## src/rtl/renkon_linebuf_feeder_pkg.sv

```systemverilog
// Shared widths, feeder state encoding and address-width helper for the
// renkon line-buffer feeder slice.
package renkon_linebuf_feeder_pkg;

  localparam int unsigned DWIDTH = 16;
  localparam int unsigned LWIDTH = 10;
  localparam int unsigned STEP   = 1;

  typedef enum logic [1:0] {
    S_IDLE,
    S_ISSUE,
    S_WAITLOW,
    S_FEED
  } feeder_state_t;

  function automatic int unsigned addr_width(input int unsigned depth);
    return (depth > 1) ? $clog2(depth) : 1;
  endfunction

endpackage

```

## src/rtl/renkon_linebuf_feeder_if.sv

```systemverilog
// Controller, feature-map memory and line-buffer signals of the feeder.
// master = feeder side, slave = environment (controller/memory/linebuf).
interface renkon_linebuf_feeder_if
  import renkon_linebuf_feeder_pkg::*;
#(
  parameter int unsigned MEMSIZE = 65536
);
  localparam int unsigned AWIDTH = addr_width(MEMSIZE);

  logic                     req;
  logic                     ack;
  logic [LWIDTH-1:0]        img_size;
  logic [AWIDTH-1:0]        base_addr;
  logic [AWIDTH-1:0]        mem_addr;
  logic signed [DWIDTH-1:0] mem_rdata;
  logic                     buf_req;
  logic                     buf_ack;
  logic                     buf_ready;
  logic signed [DWIDTH-1:0] buf_input;

  modport master (
    input  req, img_size, base_addr, mem_rdata, buf_ack, buf_ready,
    output ack, mem_addr, buf_req, buf_input
  );

  modport slave (
    output req, img_size, base_addr, mem_rdata, buf_ack, buf_ready,
    input  ack, mem_addr, buf_req, buf_input
  );

endinterface

```

## src/rtl/renkon_linebuf_feeder.sv

```systemverilog
// Streams a feature map from 1-cycle-latency memory into the padded line
// buffer, one pixel per buf_ready, with address lookahead for zero bubbles.
module renkon_linebuf_feeder
  import renkon_linebuf_feeder_pkg::*;
#(
  parameter int unsigned IMAGE   = 32,
  parameter int unsigned MEMSIZE = 65536
)(
  input  logic                    clk,
  input  logic                    xrst,
  renkon_linebuf_feeder_if.master bus
);

  localparam int unsigned AWIDTH = addr_width(MEMSIZE);
  localparam int unsigned CWIDTH = $clog2(IMAGE * IMAGE + 1);

  feeder_state_t      state, state_nx;
  logic [CWIDTH-1:0]  cnt;
  logic [CWIDTH-1:0]  total;
  logic [AWIDTH-1:0]  base;
  logic [2*LWIDTH-1:0] size_ext;
  logic [2*LWIDTH-1:0] prod;
  logic               busy;
  logic               running;
  logic               adv;

  assign size_ext = {{LWIDTH{1'b0}}, bus.img_size};
  assign prod     = size_ext * size_ext;
  assign busy     = (state != S_IDLE);
  assign running  = (cnt < total);
  // The memory registers mem_addr, so a pixel consumed now must already have
  // its successor's address on the bus in the same cycle.
  assign adv      = busy && bus.buf_ready && running;

  always_ff @(posedge clk or negedge xrst) begin
    if (!xrst) state <= S_IDLE;
    else       state <= state_nx;
  end

  always_comb begin
    state_nx = state;
    unique case (state)
      S_IDLE:    if (bus.req)      state_nx = S_ISSUE;
      S_ISSUE:                     state_nx = S_WAITLOW;
      S_WAITLOW: if (!bus.buf_ack) state_nx = S_FEED;
      S_FEED:    if (bus.buf_ack)  state_nx = S_IDLE;
      default:                     state_nx = S_IDLE;
    endcase
  end

  always_comb begin
    bus.ack       = (state == S_IDLE);
    bus.buf_req   = (state == S_ISSUE);
    bus.mem_addr  = base + AWIDTH'(cnt) + AWIDTH'(adv);
    bus.buf_input = running ? bus.mem_rdata : '0;
  end

  always_ff @(posedge clk or negedge xrst) begin
    if (!xrst) begin
      cnt   <= '0;
      total <= '0;
      base  <= '0;
    end else if (state == S_IDLE && bus.req) begin
      base  <= bus.base_addr;
      total <= prod[CWIDTH-1:0];
      cnt   <= '0;
    end else if (adv) begin
      cnt   <= cnt + CWIDTH'(1);
    end
  end

endmodule

```

## src/flat_wrapper.sv

```systemverilog
// flat-port wrapper written by rule: the top's interface ports become plain ports
module renkon_linebuf_feeder_flat import renkon_linebuf_feeder_pkg::*;
#(
  parameter int unsigned IMAGE   = 32,
  parameter int unsigned MEMSIZE = 65536
)
  (clk, xrst, bus_req, bus_img_size, bus_base_addr, bus_mem_rdata, bus_buf_ack, bus_buf_ready, bus_ack, bus_mem_addr, bus_buf_req, bus_buf_input);
  renkon_linebuf_feeder_if #(.MEMSIZE(MEMSIZE)) bus_i ();
  input  logic clk;
  input  logic xrst;
  input wire logic [$bits(bus_i.req)-1:0] bus_req;
  input wire logic [$bits(bus_i.img_size)-1:0] bus_img_size;
  input wire logic [$bits(bus_i.base_addr)-1:0] bus_base_addr;
  input wire logic [$bits(bus_i.mem_rdata)-1:0] bus_mem_rdata;
  input wire logic [$bits(bus_i.buf_ack)-1:0] bus_buf_ack;
  input wire logic [$bits(bus_i.buf_ready)-1:0] bus_buf_ready;
  output wire logic [$bits(bus_i.ack)-1:0] bus_ack;
  output wire logic [$bits(bus_i.mem_addr)-1:0] bus_mem_addr;
  output wire logic [$bits(bus_i.buf_req)-1:0] bus_buf_req;
  output wire logic [$bits(bus_i.buf_input)-1:0] bus_buf_input;
  assign bus_i.req = bus_req;
  assign bus_i.img_size = bus_img_size;
  assign bus_i.base_addr = bus_base_addr;
  assign bus_i.mem_rdata = bus_mem_rdata;
  assign bus_i.buf_ack = bus_buf_ack;
  assign bus_i.buf_ready = bus_buf_ready;
  assign bus_ack = bus_i.ack;
  assign bus_mem_addr = bus_i.mem_addr;
  assign bus_buf_req = bus_i.buf_req;
  assign bus_buf_input = bus_i.buf_input;
  renkon_linebuf_feeder #(.IMAGE(IMAGE), .MEMSIZE(MEMSIZE)) u_core (.clk(clk), .xrst(xrst), .bus(bus_i));
endmodule
```

## config.mk

```make
export PLATFORM = asap7
export DESIGN_NAME = renkon_linebuf_feeder_flat
export DESIGN_NICKNAME = d
export VERILOG_FILES = /design/src/rtl/renkon_linebuf_feeder_pkg.sv /design/src/rtl/renkon_linebuf_feeder_if.sv /design/src/rtl/renkon_linebuf_feeder.sv /design/src/flat_wrapper.sv
export SDC_FILE = /design/constraint.sdc
export NUM_CORES = 1
export LEC_CHECK = 0
export ABC_AREA = 1
export ABC_CLOCK_PERIOD_IN_PS = 1580
export CORE_ASPECT_RATIO = 1.1
export CORE_MARGIN = 1
export CORE_UTILIZATION = 52
export CORNER = TC
export DETAILED_ROUTE_END_ITERATION = 7
export DONT_BUFFER_PORTS = 1
export GPL_TIMING_DRIVEN = 1
export PLACE_DENSITY = 0.68
export SETUP_SLACK_MARGIN = 40.0
export SYNTH_ARGS = -nofsm -noshare
export SYNTH_HDL_FRONTEND = slang
export SYNTH_SLANG_ARGS = --single-unit
```

## constraint.sdc

```tcl
# times in ps, capacitances in fF
create_clock -name clk -period 1580 [get_ports clk]
set_input_delay 158 -clock clk [delete_from_list [all_inputs] [get_ports clk]]
set_output_delay 158 -clock clk [all_outputs]
set_load 1 [all_outputs]
```

## asap7_excerpts/config.mk

```make
# Excerpt of asap7/config.mk
# A value set with ?= is a default, which the design's own settings replace.
export DONT_USE_CELLS          = *x1p*_ASAP7* *xp*_ASAP7*
export DONT_USE_CELLS          += SDF* ICG*
export IO_PLACER_H             ?= M4
export IO_PLACER_V             ?= M5
export PLACE_DENSITY ?= 0.60
export MIN_ROUTING_LAYER       ?= M2
export MIN_CLK_ROUTING_LAYER   ?= M4
export MAX_ROUTING_LAYER       ?= M7
```

## asap7_excerpts/tech.lef

```lef
# Excerpt of asap7/lef/asap7_tech_1x_201209.lef
LAYER M2
  TYPE ROUTING ;
  DIRECTION HORIZONTAL ;
  WIDTH 0.018 ;
  PITCH 0.045 0.036 ;
END M2
LAYER M3
  TYPE ROUTING ;
  DIRECTION VERTICAL ;
  PITCH 0.036 ;
  WIDTH 0.018 ;
END M3
LAYER M4
  TYPE ROUTING ;
  DIRECTION HORIZONTAL ;
  PITCH 0.048 ;
  WIDTH 0.024 ;
END M4
LAYER M5
  TYPE ROUTING ;
  DIRECTION VERTICAL ;
  PITCH 0.048 ;
  WIDTH 0.024 ;
END M5
LAYER M6
  TYPE ROUTING ;
  DIRECTION HORIZONTAL ;
  PITCH 0.064 ;
  WIDTH 0.032 ;
END M6
LAYER M7
  TYPE ROUTING ;
  DIRECTION VERTICAL ;
  PITCH 0.064 ;
  WIDTH 0.032 ;
  TYPE ROUTING ;
  DIRECTION VERTICAL ;
END M7
# Excerpt of asap7/lef/asap7sc7p5t_28_R_1x_220121a.lef
SITE asap7sc7p5t
  CLASS CORE ;
  SIZE 0.054 BY 0.270 ;
END asap7sc7p5t
```

## asap7_excerpts/setRC.tcl

```tcl
# Excerpt of asap7/setRC.tcl
# Resistance in kohm and capacitance in fF, per um of wire. Final timing uses extracted values instead.
set_layer_rc -layer M2 -resistance 4.62311E-02 -capacitance 1.84542E-01
set_layer_rc -layer M3 -resistance 3.63251E-02 -capacitance 1.53955E-01
set_layer_rc -layer M4 -resistance 2.03083E-02 -capacitance 1.89434E-01
set_layer_rc -layer M5 -resistance 1.93005E-02 -capacitance 1.71593E-01
set_layer_rc -layer M6 -resistance 1.18619E-02 -capacitance 1.76146E-01
set_layer_rc -layer M7 -resistance 1.25311E-02 -capacitance 1.47030E-01
set_wire_rc -signal -resistance 3.23151E-02 -capacitance 1.73323E-01
set_wire_rc -clock -resistance 5.13971E-02 -capacitance 1.44549E-01
```

## asap7_excerpts/cells.lib

```liberty
/* Parts of the Liberty data used for synthesis and timing (excerpt, values as in the source). It
   holds, for a selection of cell families, the type with the most total area after synthesis (run
   1). It also covers part of the worst setup path after synthesis (run 1). Some of that path's arcs
   have their delay table, in full. Of an arc's conditions, only those that set its delay on the
   path are kept. All files have the units and conditions of the first. Other cells, attributes and
   tables are omitted. */
/* asap7/lib/NLDM/asap7sc7p5t_SEQ_RVT_TT_nldm_220123.lib */
library (asap7sc7p5t_SEQ_RVT_TT_nldm_220123) {
  delay_model : table_lookup;
  capacitive_load_unit (1,ff);
  leakage_power_unit : "1pW";
  time_unit : "1ps";
  voltage_unit : "1V";
  nom_temperature : 25;
  nom_voltage : 0.7;
  operating_conditions (PVT_0P7V_25C) {
    process : 1;
    temperature : 25;
    voltage : 0.7;
  }
  cell (DFFASRHQNx1_ASAP7_75t_R) {
    area : 0.37908;
    leakage_power () {
      value : 288.555;
    }
    pin (QN) {
      direction : output;
      function : "IQN";
    }
    pin (CLK) {
      direction : input;
      capacitance : 0.462899;
    }
    pin (D) {
      direction : input;
      capacitance : 0.561679;
    }
    pin (RESETN) {
      direction : input;
      capacitance : 0.73979;
    }
    pin (SETN) {
      direction : input;
      capacitance : 1.07945;
    }
    ff (IQN,IQNN) {
      clear : "!SETN";
      clocked_on : "CLK";
      next_state : "!D";
      preset : "!RESETN";
    }
  }
}
/* asap7/lib/NLDM/asap7sc7p5t_SIMPLE_RVT_TT_nldm_211120.lib.gz */
library (asap7sc7p5t_SIMPLE_RVT_TT_nldm_211120) {
  lu_table_template (delay_template_7x7_x1) {
    variable_1 : input_net_transition;
    variable_2 : total_output_net_capacitance;
  }
  cell (FAx1_ASAP7_75t_R) {
    area : 0.20412;
    pin (CON) {
      direction : output;
      function : "(!A * !B) + (!A * !CI) + (!B * !CI)";
    }
    pin (SN) {
      direction : output;
      function : "(A * B * !CI) + (A * !B * CI) + (!A * B * CI) + (!A * !B * !CI)";
      timing () {
        related_pin : "CON";
        timing_sense : negative_unate;
        timing_type : combinational_rise;
        when : "(!A * !B * CI)";
        cell_rise (delay_template_7x7_x1) {
          index_1 ("5, 10, 20, 40, 80, 160, 320");
          index_2 ("0.72, 1.44, 2.88, 5.76, 11.52, 23.04, 46.08");
          values ( \
            "11.3629, 15.6546, 24.1002, 40.8407, 74.2294, 140.948, 274.355", \
            "13.0573, 17.3881, 25.8742, 42.6323, 76.0433, 142.76, 276.17", \
            "16.4957, 20.8847, 29.4125, 46.2346, 79.7015, 146.428, 279.796", \
            "21.7195, 27.3014, 36.4748, 53.2985, 86.8538, 153.598, 286.905", \
            "28.6751, 36.5068, 48.7636, 67.9296, 101.257, 168.126, 301.116", \
            "38.0815, 48.506, 65.2343, 91.3944, 130.421, 197.487, 330.008", \
            "50.9761, 65.1134, 87.426, 123.191, 176.527, 255.725, 386.726" \
          );
        }
      }
    }
    pin (A) {
      direction : input;
      capacitance : 1.82696;
    }
    pin (B) {
      direction : input;
      capacitance : 1.99671;
    }
    pin (CI) {
      direction : input;
      capacitance : 1.49446;
    }
  }
  cell (NAND2x1_ASAP7_75t_R) {
    area : 0.08748;
    leakage_power () {
      value : 91.2355;
    }
    pin (Y) {
      direction : output;
      function : "(!A) + (!B)";
    }
    pin (A) {
      direction : input;
      capacitance : 0.990183;
    }
    pin (B) {
      direction : input;
      capacitance : 0.990331;
    }
  }
  cell (NOR2x1_ASAP7_75t_R) {
    area : 0.08748;
    leakage_power () {
      value : 82.0628;
    }
    pin (Y) {
      direction : output;
      function : "(!A * !B)";
    }
    pin (A) {
      direction : input;
      capacitance : 1.00136;
    }
    pin (B) {
      direction : input;
      capacitance : 1.01718;
    }
  }
  cell (XOR2x2_ASAP7_75t_R) {
    area : 0.16038;
    leakage_power () {
      value : 239.295;
    }
    pin (Y) {
      direction : output;
      function : "(A * !B) + (!A * B)";
      timing () {
        related_pin : "A";
        timing_sense : negative_unate;
        timing_type : combinational;
        when : "B";
        cell_rise (delay_template_7x7_x1) {
          index_1 ("5, 10, 20, 40, 80, 160, 320");
          index_2 ("1.44, 2.88, 5.76, 11.52, 23.04, 46.08, 92.16");
          values ( \
            "32.1664, 35.9781, 42.4961, 54.3811, 77.389, 123.055, 214.219", \
            "33.7981, 37.603, 44.1245, 56.008, 79.0165, 124.686, 215.851", \
            "37.0541, 40.8184, 47.3287, 59.2474, 82.2672, 127.932, 219.091", \
            "42.2355, 46.0374, 52.5525, 64.4496, 87.4534, 133.127, 224.293", \
            "49.7168, 53.4988, 60.0022, 71.8853, 94.9062, 140.581, 231.742", \
            "60.4818, 64.2792, 70.7983, 82.6947, 105.759, 151.316, 242.581", \
            "75.8531, 79.6903, 86.2592, 98.2232, 121.258, 166.924, 257.978" \
          );
        }
      }
    }
    pin (A) {
      direction : input;
      capacitance : 0.920837;
    }
    pin (B) {
      direction : input;
      capacitance : 0.972031;
    }
  }
}
```

; ---- Word level (Yosys, flattened, before mapping)
; Cells that the tools add are included.
; W data, S select, Z words.
[op_classes]
muxes = 7
reduce_logical = 7
mul = 1
n_lt_le_gt_ge = 1
n_eq_ne = 6
add_sub_neg = 3
[ops]
columns = operator, count
row1 = $mux W11, 2
row2 = $add A16 B1 Y16, 1
row3 = $add A16 B11 Y16, 1
row4 = $mux W16, 1
row5 = $add A11 B1 Y11 const B, 1
row6 = $lt A11 B11 Y1, 1
row7 = $mul A10 B10 Y11, 1
row8 = $pmux W2 S4, 1
row9 = $mux W2, 3
row10 = $ne A2 B2 Y1 const B, 3
row11 = $eq A2 B2 Y1 const B, 2
row12 = $reduce_bool A2 Y1, 2
row13 = $logic_and A1 B1 Y1, 3
row14 = $reduce_and A3 Y1, 1
row15 = $eq A2 B1 Y1 const B, 1
row16 = $logic_not A2 Y1, 1
[totals]
inputBits = 47
elab_cells = 29
output_inout_bits = 34
reg_bits = 40

; ---- Longest topological paths before layout
; Gate-level depths: netlist (run 1).
[logic_depth]
ltp_word = 5
ltp_mapped = 19
depth_no_buf = 18

; ---- Least setup slack after synthesis (run 1)
; OpenSTA, ideal clock, no wires.
[synth_path]
kind = input to register
startpoint = input port bus_img_size[1]
endpoint = register u_core.total[10]
cell_stages = 17
arrival_time_ps = 691.4
setup_time_ps = 28.3
t_required_ps = 1551.7
n_path_buf = 1
path_slack_ps = 860.3
cell_sequence = BUFx2 -> AND2x2 -> FAx1 -> INVx1 -> FAx1 -> XOR2x2 -> FAx1 -> INVx1 -> FAx1 -> INVx1 -> FAx1 -> INVx1 -> NAND2x1 -> AOI21x1 -> XOR2x2 -> XOR2x2 -> OAI21x1
[synth_via]
elab_chain_cells = 1
[synth_lines]
columns = element, line_no
row1 = "start, declared", flat_wrapper.sv:12  ; input wire logic [$bits(bus_i.img_size)-1:0] bus_img_size;
row2 = $mul A10 B10 Y11, renkon_linebuf_feeder.sv:28  ; assign prod = size_ext * size_ext;
row3 = "end signal, assigned", renkon_linebuf_feeder.sv:65  ; total <= prod[CWIDTH-1:0];
row4 = "end, declared", renkon_linebuf_feeder.sv:19  ; logic [CWIDTH-1:0] total;
; No other way between the ends.
; A chain may end at the register's enable or synchronous reset.

; ---- Worst setup path after layout (run 1)
[layout_path]
startpoint = register u_core.cnt[6]
endpoint = output port bus_mem_addr[12]
[layout_via]
elab_chain_cells = 3
elab_cells_between_ends = 4
cone_classes = add/sub: 2 / order compare: 1 / reduce/logical: 1
[layout_lines]
columns = element, line_no
row1 = "start, declared", renkon_linebuf_feeder.sv:18  ; logic [CWIDTH-1:0] cnt;
row2 = "start signal, assigned", renkon_linebuf_feeder.sv:68  ; cnt <= cnt + CWIDTH'(1);
row3 = "parallel branches: the longest is 2 deep, another holds $add A16 B11 Y16", --
row4 = $add A16 B1 Y16 *, renkon_linebuf_feeder.sv:54  ; bus.mem_addr = base + AWIDTH'(cnt) + AWIDTH'(adv);
row5 = "end, declared", flat_wrapper.sv:18  ; output wire logic [$bits(bus_i.mem_addr)-1:0] bus_mem_addr;
; Mark *: on every way between the ends.

; ---- Use of the excerpt's cells after synthesis (run 1)
[synth_cell_usage]
columns = lib_cell, count, area_um2
row1 = DFFASRHQNx1, 39, 14.784
row2 = XOR2x2, 52, 8.340
row3 = NAND2x1, 58, 5.074
row4 = NOR2x1, 58, 5.074
row5 = FAx1, 22, 4.491
row6 = other types (27), 298, 27.542
row7 = all cells, 527, 65.304

; ---- Worst setup path after synthesis (run 1), arc by arc
; OpenSTA, ideal clock, no wires.
[synth_path_start]
kind = input to register
port_arrival_ps = 158.0
[synth_arcs]
columns = lib_cell, pins, edges, input_transition_ps, fanout, load_cap_fF, arc_delay_ps
row1 = BUFx2, A->Y, fall->fall, 0.0, 10, 6.03, 25.5
row2 = AND2x2, B->Y, fall->fall, 24.5, 2, 2.46, 28.0
row3 = FAx1, B->CON, fall->rise, 13.4, 1, 1.82, 32.0
row4 = FAx1, CON->SN, rise->fall, 51.5, 2, 1.58, 26.2
row5 = INVx1, A->Y, fall->rise, 40.5, 2, 2.41, 25.9
row6 = FAx1, A->SN, rise->fall, 30.7, 2, 1.97, 68.5
row7 = XOR2x2, B->Y, fall->rise, 48.8, 1, 1.49, 45.6
row8 = FAx1, CI->SN, rise->fall, 13.9, 1, 0.62, 37.2
row9 = INVx1, A->Y, fall->rise, 25.1, 1, 1.49, 16.9
row10 = FAx1, CI->CON, rise->fall, 19.6, 3, 1.80, 25.2
row11 = FAx1, CON->SN, fall->rise, 36.5, 2, 1.17, 24.2
row12 = INVx1, A->Y, rise->fall, 47.1, 2, 2.55, 24.5
row13 = FAx1, B->CON, fall->rise, 27.5, 1, 0.62, 26.7
row14 = INVx1, A->Y, rise->fall, 34.8, 2, 1.96, 18.9
row15 = NAND2x1, A->Y, fall->rise, 21.1, 2, 2.09, 21.8
row16 = AOI21x1, A1->Y, rise->fall, 26.9, 1, 0.92, 14.4
row17 = XOR2x2, A->Y, fall->rise, 15.7, 1, 0.84, 34.1
row18 = XOR2x2, A->Y, rise->fall, 10.2, 1, 0.95, 26.8
row19 = OAI21x1, A2->Y, fall->rise, 10.3, 1, 0.56, 11.1
[synth_capture]
arrival_time_ps = 691.4
t_required_ps = 1551.7
path_slack_ps = 860.3

==> impl_metrics.env, run 1 <==
export IMPL_internal_power_uw=140
export IMPL_tns_ps=0
export IMPL_fin_hold_ws_ps=71.3
export IMPL_yosysSeqAreaShare=0.226
export IMPL_clock_latency_ps=57
export IMPL_maxSlewHeadroom=0.488
export IMPL_area_growth_synth_to_final_pct=5.47
export IMPL_clkSinkCount=39
export IMPL_power_frac_seq=0.245
export IMPL_startpoint="u_core.cnt[6]"
export IMPL_synth_warnings=1
export IMPL_combPwrFrac=0.676
export IMPL_drcViolationCount=0
export IMPL_slew_violations=0
export IMPL_core_area_um2=124
export IMPL_die_w_um=12.7
export IMPL_hold_depth=1
export IMPL_rsz0062_at_grt="false"
export IMPL_insertedDiodeCount=0
export IMPL_cp_end_kind="output pin"
export IMPL_place_congestion=0.537
export IMPL_cap_violations=0
export IMPL_rows=43
export IMPL_clkPwrFrac=0.079
export IMPL_max_freq_ghz=1.37
export IMPL_vdd_drop_max_mv=2.06
export IMPL_hold_violations=0
export IMPL_crit_type="register to output pin"
export IMPL_endpoint="bus_mem_addr[12]"
export IMPL_cts_tree="done"
export IMPL_switching_share=0.462
export IMPL_p_total_uw=260
export IMPL_worst_pin_slew_ps=164
export IMPL_leakage_uw=0.0465
export IMPL_final_period_utilization=0.462
export IMPL_drt_iter0_drc=76
export IMPL_grt_usage=0.0772
export IMPL_layout_nets=624
export IMPL_most_common_layout_cells="INVx1 (72), NAND2x1 (58), NOR2x1 (58)"
export IMPL_drive_gt1_frac=0.254
export IMPL_worstPathRequired_ps=1422
export IMPL_ant_nets=0
export IMPL_fin_ws_ps=850
export IMPL_clock_skew_final_ps=3.67
export IMPL_htreeDepth=2
export IMPL_grt_ovfl_total=0
export IMPL_wirelength_mm=1.06
export IMPL_fin_area_um2=68.9
export IMPL_clk_pin_slew_ps=24
export IMPL_dieArea_um2=174
export IMPL_dr_pass1_iters=3
export IMPL_power_net_switching_uw=120
export IMPL_cp_common_cell="OAI21x1"
export IMPL_grt_pass1_vias=4021
export IMPL_port_buffers=0
export IMPL_fp_dieH_um=13.8
export IMPL_r2r_start="u_core.cnt[6]"
export IMPL_synth_area_per_cell_um2=0.124
export IMPL_ys_ff_latch=39
export IMPL_rrSetupSlack_ps=1246
export IMPL_min_period_ps=730
export IMPL_dp_hpwl_um=925
export IMPL_layout_cells_most_common="INVx1"
export IMPL_start_util=0.529
export IMPL_worstPathCellList="INVx3 -> NOR2x1 -> OAI21x1 -> AOI21x1 -> OAI21x1 -> NOR2x2 -> NAND2x2 -> FAx1 -> FAx1 -> INVx1 -> AO21x1 -> NAND3x1 -> INVx1 -> OAI21x1 -> NAND2x1"
export IMPL_num_io_pins=81
export IMPL_powerDensity_nw_per_um2=3770
export IMPL_final_setup_viol_count=0
export IMPL_arrival_ps=572
export IMPL_critPathSlowestCell="DFFASRHQNx1"
export IMPL_grt_pass1_wl_mm=1.82
export IMPL_cts_resized=0
export IMPL_cts_setup_buffers=0
export IMPL_reg2regPathDepth=9
export IMPL_routedWlPerCell_um=1.66
export IMPL_num_vias=3998
export IMPL_synth_area_um2=65.3
export IMPL_placed_cell_area_um2=67.9
export IMPL_synthCells=527
export IMPL_worstPathMaxFanout=18
export IMPL_hp_class="register to register"
export IMPL_ctsHoldBuffers=0
export IMPL_cp_start_kind="register"
export IMPL_r2r_end="u_core.cnt[9]"
export IMPL_cts_buffer_depth=2
export IMPL_grt_max_degree=50
export IMPL_synth_distinct_cells=32
export IMPL_cts_made_buffers=5
export IMPL_dpl_worst_slack_ps=860
export IMPL_cp_slowest_stage_delay_ps=98
export IMPL_cts_root_buf="BUFx4"
export IMPL_status="complete, no violations"
export IMPL_vias_per_cell=6.23
[power groups by stage]
stage               Clock (uW)  Sequential (uW)  Combinational, uW
CTS                       20.8             63.9                177
detailed placement           0             64.7                177
global route              21.7             65.1                185
global placement             0             64.4                175
floorplan                    0             60.3                171
finish                    20.5             63.6                175
[layer usage]
metal,wire length [um],vias up,track usage
M7,0,-,0
M6,0,0,0
M5,55,0,0.0313
M4,77,56,0.0244
M3,555,159,0.164
M2,376,2185,0.157
M1,-,1598,-
[cell families (layout without fill, tap and decap cells)]
logic type	Yosys count	after routing	share of synthesized area
XOR/XNOR	65	65	0.160
AO/OA/AOI/OAI	108	108	0.176
adder cells (fa/ha/maj)	24	24	0.0728
other	1	39	0.000670
AND/OR/NAND/NOR	195	195	0.286
buffers and inverters	95	86	0.0781
flip-flops	39	39	0.226
[registers in the layout, summed over array words and instances, names as in the netlist]
register / flops
u_core.cnt: 11
u_core.base: 16
u_core.state: 2
u_core.total: 10
[synth_stat cells, drive strengths merged]
| cell type | instances | area (um^2) |
|---|---|---|
| AND2 | 39 | 3.41 |
| AND3 | 11 | 0.962 |
| AO21 | 39 | 3.41 |
| AO22 | 3 | 0.394 |
| AO32 | 2 | 0.233 |
| AOI21 | 23 | 2.68 |
| BUF | 18 | 1.65 |
| DFFASRHQN | 39 | 14.8 |
| FA | 22 | 4.49 |
| INV | 77 | 3.46 |
| MAJ | 2 | 0.262 |
| NAND2 | 62 | 5.66 |
| NAND3 | 7 | 1.12 |
| NOR2 | 67 | 6.39 |
| NOR3 | 3 | 0.612 |
| OA21 | 5 | 0.510 |
| OA211 | 1 | 0.117 |
| OAI21 | 33 | 3.85 |
| OAI22 | 2 | 0.292 |
| OR2 | 3 | 0.262 |
| OR3 | 3 | 0.262 |
| TIEHI | 1 | 0.0437 |
| XNOR2 | 11 | 1.76 |
| XOR2 | 54 | 8.69 |
[worst min-delay path by stage]
stage | from | end | slack, ps
finish | u_core.total[8] | u_core.total[8] | 71
detailed placement | u_core.total[8] | u_core.total[8] | 72
global placement | u_core.total[4] | u_core.total[4] | 72
global route | xrst | u_core.cnt[2] | 71
floorplan | u_core.total[4] | u_core.total[4] | 68
CTS | u_core.total[8] | u_core.total[8] | 72
[final cells by class]
| cell class | count | area [um^2] |
|---|---|---|
| Timing Repair Buffer | 1 | 0.0875 |
| Tap cell | 86 | 2.51 |
| Multi-Input combinational cell | 392 | 45.4 |
| Clock inverter | 1 | 0.0729 |
| Clock buffer | 7 | 0.889 |
| Inverter | 77 | 3.46 |
| Sequential cell | 39 | 14.8 |
| Tie cell | 39 | 1.71 |
| Fill cell | 684 | 54.6 |
[through the flow]
step                 util  std cells
CTS                 0.558        642
global placement    0.550        634
finish              0.558        642
floorplan               -        565
detailed placement  0.550        634
global route        0.558        642
[worst max-delay path, delay by kind of cell (launching register included)]
kind,cells,cell delay [ps]
buf+inv,3,74
fa+ha+maj,2,105
compound gates,5,102
flops,1,98
simple gates,5,131
No activity file was read; power rests on OpenSTA's default activity.
==> inputs of run 2 (changes only) <==
- ABC_CLOCK_PERIOD_IN_PS: 1580 -> 625
- PLACE_DENSITY: 0.68 -> 0.7
- clock period: 1580 -> 625 ps (I/O delays scaled with it)
==> impl_metrics.env, run 2 (synthesis gave the netlist of run 1 again) <==
export IMPL_status="complete, no violations"
export IMPL_grt_ovfl_total=0
export IMPL_slew_violations=0
export IMPL_core_area_um2=124
export IMPL_rsz0062_at_grt="false"
export IMPL_drive_gt1_frac=0.269
export IMPL_leakage_uw=0.0488
export IMPL_fin_cells=654
export IMPL_cts_made_buffers=5
export IMPL_switching_share=0.460
export IMPL_combPwrFrac=0.683
export IMPL_wl_m4_um=79
export IMPL_crit_type="input port to register"
export IMPL_vdd_drop_max_mv=4.59
export IMPL_seqCellArea_um2=14.8
export IMPL_num_vias=4062
export IMPL_grt_pass1_wl_mm=1.85
export IMPL_startpoint="bus_img_size[3]"
export IMPL_endpoint="u_core.total[10]"
export IMPL_top_regs="u_core.base x16, u_core.cnt x11, u_core.total x10"
export IMPL_cp_top_family="adder cells"
export IMPL_worstPathCellList="AND2x4 -> FAx1 -> INVx1 -> FAx1 -> XOR2x2 -> FAx1 -> INVx1 -> FAx1 -> INVx1 -> FAx1 -> INVx1 -> NAND2x1 -> AOI21x1 -> XOR2x2 -> XOR2x2 -> OAI21x1"
export IMPL_num_io_pins=81
export IMPL_wirelength_mm=1.07
export IMPL_grt_pass1_vias=4100
export IMPL_cts_resized=0
export IMPL_cts_buffer_depth=2
export IMPL_fillers=700
export IMPL_dr_pass1_iters=4
export IMPL_min_period_ps=545
export IMPL_cap_violations=0
export IMPL_layout_nets=636
export IMPL_port_buffers=0
export IMPL_arrival_ps=582
export IMPL_place_congestion=0.540
export IMPL_cts_tree="done"
export IMPL_dp_cells=634
export IMPL_power_net_switching_uw=306
export IMPL_maxSlewHeadroom=0.463
export IMPL_dp_hpwl_um=922
export IMPL_cp_start_kind="input port"
export IMPL_r2r_end="u_core.cnt[7]"
export IMPL_clock_latency_ps=57
export IMPL_regMostFlops="u_core.base"
export IMPL_drt_iter0_drc=69
export IMPL_cp_slowest_stage_delay_ps=71
export IMPL_layout_cells_most_common="INVx1"
export IMPL_routedWlPerCell_um=1.64
export IMPL_worst_pin_slew_ps=172
export IMPL_rrSetupSlack_ps=306
export IMPL_worstPathRequired_ps=662
export IMPL_grt_usage=0.0787
export IMPL_clkPwrFrac=0.078
export IMPL_critPathSlowestCell="FAx1"
export IMPL_clock_skew_final_ps=3.74
export IMPL_cts_root_buf="BUFx4"
export IMPL_hp_class="input port to register"
export IMPL_final_period_utilization=0.873
export IMPL_powerDensity_nw_per_um2=9490
export IMPL_dieArea_um2=174
export IMPL_drcViolationCount=0
export IMPL_largest_reg_flops=16
export IMPL_clkSinkCount=39
export IMPL_wl_m2_um=372
export IMPL_fp_dieH_um=13.8
export IMPL_final_setup_viol_count=0
export IMPL_cp_end_kind="register"
export IMPL_m3WireLength_um=572
export IMPL_rows=43
export IMPL_r2r_start="u_core.cnt[0]"
export IMPL_most_common_layout_cells="INVx1 (72), NAND2x1 (58), NOR2x1 (58)"
export IMPL_ant_nets=0
export IMPL_area_growth_synth_to_final_pct=7.32
export IMPL_cp_common_cell="FAx1"
export IMPL_hold_violations=0
export IMPL_multi_input_area_um2=45.5
export IMPL_cp_num_buf_inv=4
export IMPL_insertedDiodeCount=0
export IMPL_grt_max_degree=50
export IMPL_worstPathMaxFanout=10
export IMPL_die_w_um=12.7
export IMPL_reg2regPathDepth=9
export IMPL_start_util=0.529
export IMPL_clk_pin_slew_ps=24
export IMPL_max_freq_ghz=1.83
export IMPL_tns_ps=0
export IMPL_power_frac_seq=0.238
export IMPL_htreeDepth=2
export IMPL_vias_per_cell=6.21
export IMPL_worstSetupPathDepth=16
export IMPL_internal_power_uw=359
## run 2: cell types whose count changed in the layout (fill, tap and decap cells not counted), sizes merged
cell | before | now
BUF | 8 | 20
## run 2: area by class of cell
cell class                      instances  area share
Multi-Input combinational cell        392       0.650
Sequential cell                        39       0.211
Inverter                               77      0.0493
Tap cell                               86      0.0358
Tie cell                               39      0.0243
Timing Repair Buffer                   13      0.0160
Clock buffer                            7      0.0127
Clock inverter                          1     0.00104
## run 2: worst min-delay path by stage
stage / from / end / depth (start not counted)
after floorplan: xrst / u_core.base[0] / 0
after global placement: xrst / u_core.total[0] / 0
after detailed placement: xrst / u_core.total[2] / 0
after CTS: bus_base_addr[4] / u_core.base[4] / 1
after global routing: bus_base_addr[4] / u_core.base[4] / 1
final: bus_base_addr[1] / u_core.base[1] / 1
## run 2: power by group through the flow
stage / Clock (uW) / Sequential (uW) / Combinational (uW)
6_report: 52.2 / 158 / 455
5_1_grt: 55.0 / 162 / 479
4_1_cts: 52.6 / 159 / 458
3_5_place_dp: 0 / 164 / 446
3_3_place_gp: 0 / 163 / 442
2_1_floorplan: 0 / 153 / 433
## run 2: timing repair
item,4_1_cts,5_1_grt
hold endpoints to repair,39,0
hold buffers,1,0
pin swaps,2,1
setup endpoints to repair,8,2
setup buffers,10,1
gates cloned,0,0
## run 2: metrics by stage
step                      power [uW]  area (um^2)  hold WS (ps)  setup WS, ps  utilization
after floorplan                  586         67.6          41.3          25.0            -
after global placement           605         68.1          42.4          27.0        0.551
after detailed placement         610         68.1          42.2          14.8        0.551
after CTS                        669         70.0          5.85          57.6        0.567
after global routing             696         70.1          3.76          52.1        0.567
final                            665         70.1          6.38          79.7        0.567
## run 2: metal layers
metal	vias to the layer above	global-route usage	share of wire
M1	1622	-	-
M2	2213	0.161	0.35
M3	176	0.170	0.53
M4	51	0.0221	0.074
M5	0	0.0285	0.046
M6	0	0	0
M7	-	0	0
